**config.mk**
```make
export PLATFORM = asap7
export DESIGN_NAME = aes_byte_to_word
export DESIGN_NICKNAME = d
export VERILOG_FILES = /design/src/rtl/aes_pkg.sv /design/src/rtl/aes_b2w_cnt.sv /design/src/rtl/aes_byte_to_word.sv
export SDC_FILE = /design/constraint.sdc
export NUM_CORES = 1
export LEC_CHECK = 0
export ABC_AREA = 0
export BUFFER_PORTS_ARGS = -buffer_cell BUFx4_ASAP7_75t_R
export CAP_MARGIN = 10
export CORE_MARGIN = 1.5
export CORE_UTILIZATION = 32
export CORNER = BC
export DETAILED_ROUTE_END_ITERATION = 10
export SLEW_MARGIN = 20
export SYNTH_ARGS = -nofsm -noshare
export SYNTH_HDL_FRONTEND = slang
export SYNTH_SLANG_ARGS = --single-unit
export TNS_END_PERCENT = 1
```
**constraint.sdc**
```tcl
# times in ps, capacitances in fF
create_clock -name clk -period 200 [get_ports clk]
set_input_delay 20 -clock clk [delete_from_list [all_inputs] [get_ports clk]]
set_output_delay 20 -clock clk [all_outputs]
set_load 3 [all_outputs]
```
**src/rtl/aes_pkg.sv**
```systemverilog
// Shared widths and types for the byte-serial AES datapath.
package aes_pkg;

    localparam int unsigned BYTE_W     = 8;
    localparam int unsigned WORD_BYTES = 4;
    localparam int unsigned WORD_W     = BYTE_W * WORD_BYTES;
    localparam int unsigned CNT_W      = $clog2(WORD_BYTES);

    typedef logic [BYTE_W-1:0] aes_byte_t;
    typedef logic [WORD_W-1:0] aes_word_t;

endpackage : aes_pkg

```
**src/rtl/aes_b2w_cnt.sv**
```systemverilog
// aes_b2w_cnt: byte-position counter for the word assembler.
// Wraps after the last byte of a word (3 -> 0).
// Ports:
//   clk, rst   clock, async active-high reset
//   i_en       advance by one
//   i_clr      synchronous clear, higher priority than i_en
//   o_last_c   counter currently points at the last byte of the word
module aes_b2w_cnt
    import aes_pkg::*;
(
    input  logic clk,
    input  logic rst,
    input  logic i_en,
    input  logic i_clr,
    output logic o_last_c
);

    logic [CNT_W-1:0] r_cnt;

    // Power-of-two word length lets the counter wrap naturally.
    always_ff @(posedge clk or posedge rst) begin
        if (rst) begin
            r_cnt <= '0;
        end else if (i_clr) begin
            r_cnt <= '0;
        end else if (i_en) begin
            r_cnt <= r_cnt + CNT_W'(1);
        end
    end

    assign o_last_c = (r_cnt == CNT_W'(WORD_BYTES - 1));

endmodule : aes_b2w_cnt

```
**src/rtl/aes_byte_to_word.sv**
```systemverilog
// aes_byte_to_word: collects four serial bytes into one 32-bit word.
// The first accepted byte lands in pdout[31:24], the fourth in pdout[7:0].
// Optional feature macro: AES_B2W_CLR_EN adds the synchronous clear input clr.
// Ports:
//   clk, rst          clock, async active-high reset
//   clr               synchronous realign/flush (AES_B2W_CLR_EN only)
//   din/din_valid     serial byte in
//   din_ready         byte can be taken this cycle (combinational)
//   pdout/pdout_valid assembled word
//   pdout_ready       consumer takes the word this cycle
module aes_byte_to_word
    import aes_pkg::*;
(
    input  logic      clk,
    input  logic      rst,
`ifdef AES_B2W_CLR_EN
    input  logic      clr,
`endif
    input  aes_byte_t din,
    input  logic      din_valid,
    output logic      din_ready,
    output aes_word_t pdout,
    output logic      pdout_valid,
    input  logic      pdout_ready
);

    aes_word_t r_sreg;
    logic      r_valid;
    logic      w_clr;
    logic      w_accept;
    logic      w_handoff;
    logic      w_last;

`ifdef AES_B2W_CLR_EN
    assign w_clr = clr;
`else
    assign w_clr = 1'b0;
`endif

    // A pending word blocks new bytes unless it leaves on this same edge.
    assign din_ready = !w_clr && (!r_valid || pdout_ready);
    assign w_accept  = din_valid && din_ready;
    assign w_handoff = r_valid && pdout_ready;

    aes_b2w_cnt u_cnt (
        .clk      (clk),
        .rst      (rst),
        .i_en     (w_accept),
        .i_clr    (w_clr),
        .o_last_c (w_last)
    );

    // Shift register: newest byte enters at the bottom.
    always_ff @(posedge clk or posedge rst) begin
        if (rst) begin
            r_sreg <= '0;
        end else if (w_accept) begin
            r_sreg <= {r_sreg[WORD_W-BYTE_W-1:0], din};
        end
    end

    // Word-valid flag: completion wins over a same-edge handoff; clear wins over both.
    always_ff @(posedge clk or posedge rst) begin
        if (rst) begin
            r_valid <= 1'b0;
        end else if (w_clr) begin
            r_valid <= 1'b0;
        end else if (w_accept && w_last) begin
            r_valid <= 1'b1;
        end else if (w_handoff) begin
            r_valid <= 1'b0;
        end
    end

    assign pdout       = r_sreg;
    assign pdout_valid = r_valid;

endmodule : aes_byte_to_word

```
==> metrics.md <==
| Metric | Value |
|---|---|
| Routed Antenna Nets | `0` |
| Largest cells by area after synthesis | `DFFASRHQNx1 (57%), OA21x2 (14%), NAND2x1 (9.4%)` |
| TritonCTS clock tree | `built` |
| Ports | `46` |
| WS Path Type | `reg2reg` |
| Clk_skew | `2.606 ps` |
| Worst EP arrival | `186 ps` |
| Post-synth top area share | `57.09%` |
| Initial Util | `32.75%` |
| Minimum clock period | `161.9 ps` |
| Startpoint Class | `flop` |
| CTS sink cnt | `35` |
| WHS Endpoint | `pdout_valid$_DFFE_PP0P_` |
| Slew Limit Fails | `0` |
| Worst Slack Setup Final | `38.07 ps` |
| H-tree levels | `2` |
| Yosys cell types | `14` |
| CTS Hold Bufs | `0` |
| Global-route wire length before repair | `604 µm` |
| Status | `finished, final reports clean` |
| Maximum vdd drop | `0.007203 V` |
| Final net count | `243` |
| GPL Wtd Cong | `0.4925` |
| Crit path max-delay family | `flip-flops` |
| Die Ht | `11.52 µm` |
| Overall Power | `1141 µW` |
| Largest net degree at the start of global routing | `58` |
| Final core occ | `43.31%` |
| Hold path start | `din_valid` |
| Req. time, crit path | `224 ps` |
| RSZ-0062 raised after global routing | `false` |
| Fillers | `370` |
| R2R setup slack | `38 ps` |
| Fin crit share | `80.96%` |
| Final Hold Fails | `0` |
| Hold crit path type | `in2reg` |
| M3 WL | `165 µm` |
| Crit-path cells | `OA21x2 -> BUFx6f -> NAND2x1 -> OA21x2` |
| Total CTS buffers | `5` |
| Most common cell on crit path | `OA21x2` |
| Yosys warnings | `1` |
| Post-Syn Area | `23.24 µm²` |
| Ant. Diodes | `0` |
| Reg2reg end | `pdout[17]$_DFFE_PP0P_` |
| P per Cell Area | `37110 nW/µm²` |
| Core region area | `70.96 µm²` |
| Final setup viols | `0` |
| WL M4 | `37 µm` |
| Hold Crit Depth | `4` |
| Ys async rst share | `100.0%` |
| Worst Setup End Kind | `flop` |
| Max-Cap Viols | `0` |
| Slowest cell on crit path | `DFFASRHQNx1` |
| Vias in the first global route | `1257` |
| Cell leakage power | `0.01615 µW` |
| Vias per cell | `4.652` |
| Grt ovf | `0` |
| R2R depth | `4` |
| Post-DP HPWL | `279 µm` |
| CTS root buf | `BUFx2` |
| Number of remaining DRC errors | `0` |
| Highest Signal Layer | `M5` |
| Primary FF master, synth | `DFFASRHQNx1` |
| Die area | `132.8 µm²` |
| Worst skew pair latency | `37 ps` |
| Gr usage total | `3.607%` |
| Row cnt | `31` |
| Wire length per cell | `1.256 µm` |
| IO buf count | `45` |
| Sequential fraction of the synthesis area | `57.09%` |
| Crit-path max cell delay | `53 ps` |
| Die X-Extent | `11.52 µm` |
| Max-slew headroom | `75.34%` |
| Cell taking the most area after synthesis | `DFFASRHQNx1` |
| Worst slack, placed | `46.27 ps` |
| Drt pass-1 iters | `2` |
| Crit-path max FO | `57` |
| RR Startpoint | `pdout_valid$_DFFE_PP0P_` |
| Final setup TNS | `0 ps` |
| Resize count post-CTS | `0` |
| Routed vias | `1363` |
| Cells after synthesis | `149` |
| Fraction of layout cells with a size suffix above 1 | `41.99%` |
| Yosys reg bits | `35` |
| Mean Syn Cell Area | `0.1560 µm²` |
| Syn-to-layout area delta | `32.24%` |
| Fmax achieved | `6176 MHz` |
| Clock transition at path regs | `21 ps` |
| Final wirelength | `368 µm` |
| Worst-case clock buffer depth | `2` |
| M2 WL | `146 µm` |
| Worst Path Buf+Inv | `1` |
| Setup bufs post-CTS | `0` |
| DR iter-0 viols | `5` |
| Worst slew pin tran | `78.91 ps` |
| Synth top cells by count | `DFFASRHQNx1 (35), INVx1 (35), OA21x2 (33)` |
==> how the worst max path moves through the flow <==
| stage | startpoint | to | cells after the start |
|---|---|---|---|
| final | pdout_valid$_DFFE_PP0P_ | pdout[17]$_DFFE_PP0P_ | 4 |
| after global routing | pdout_valid$_DFFE_PP0P_ | pdout[29]$_DFFE_PP0P_ | 4 |
| after CTS | pdout_valid$_DFFE_PP0P_ | din_ready | 2 |
| after detailed placement | pdout_valid$_DFFE_PP0P_ | pdout[29]$_DFFE_PP0P_ | 4 |
| after global placement | pdout_valid$_DFFE_PP0P_ | pdout[28]$_DFFE_PP0P_ | 4 |
| after floorplan | pdout_valid$_DFFE_PP0P_ | pdout[10]$_DFFE_PP0P_ | 4 |
==> worst reg2reg max path, stage by stage (launching register included) <==
cell and delay (ps):
DFFASRHQNx1 53, OA21x2 22, BUFx6f 27, NAND2x1 29, OA21x2 17
==> cell type report <==
cell class | count | area [µm²] | area share, %
clock buffers | 7 | 0.7727 | 2.514
inverters | 35 | 1.531 | 4.981
multi-input cells | 72 | 6.998 | 22.77
flip-flops and latches | 35 | 13.27 | 43.17
well taps | 62 | 1.808 | 5.882
tie cells | 35 | 1.531 | 4.981
repair buffers | 47 | 4.826 | 15.70
==> cell usage in the layout, fill, tap and decap left out <==
cell type / synthesis / final
OR3x1: 1 / 1
BUFx4: 0 / 45
BUFx3: 0 / 1
BUFx8: 2 / 1
OR2x4: 1 / 1
DFFASRHQNx1: 35 / 35
NAND2x1: 25 / 25
XNOR2x1: 1 / 1
BUFx2: 0 / 5
OR2x2: 8 / 8
NOR2x1: 1 / 1
BUFx12: 0 / 1
BUFx6f: 0 / 1
TIEHIx1: 1 / 35
XNOR2x2: 1 / 1
INVx1: 35 / 35
OAI21x1: 1 / 1
OA21x2: 33 / 33
==> layer usage <==
layer | up-vias | track usage (%)
M1 | 567 | -
M2 | 709 | 7.233
M7 | - | 0
M5 | 0 | 1.994
M3 | 62 | 6.591
M6 | 0 | 0
M4 | 25 | 2.051
==> cells by family (layout without fill, tap and decap cells) <==
logic type / Yosys count / in the layout / share of synthesized area (%)
compound gates: 34 / 34 / 14.99
flops: 35 / 35 / 57.09
xor+xnor: 2 / 2 / 1.443
simple gates: 36 / 36 / 13.68
other cells: 1 / 35 / 0.1882
buf+inv: 41 / 89 / 12.61
==> report_power, final <==
group / internal, µW / switching (µW) / total (µW)
logic: 275 / 235 / 510
registers: 398 / 60.9 / 459
clock network: 89.7 / 81.7 / 171
==> registers in the layout, indices dropped and copies added, names as in the netlist <==
register,cells
pdout,32
u_cnt.r_cnt,2
pdout_valid,1
==> stage by stage <==
step                cell area [µm²]  hold WS (ps)  cells
finish                        30.73         7.880    293
global route                  30.73         6.168    293
CTS                           30.73         6.542    293
detailed placement            29.96         43.99    286
global placement              29.96         43.70    286
floorplan                     24.73         28.82    183
(Power assumes the default switching activity.)
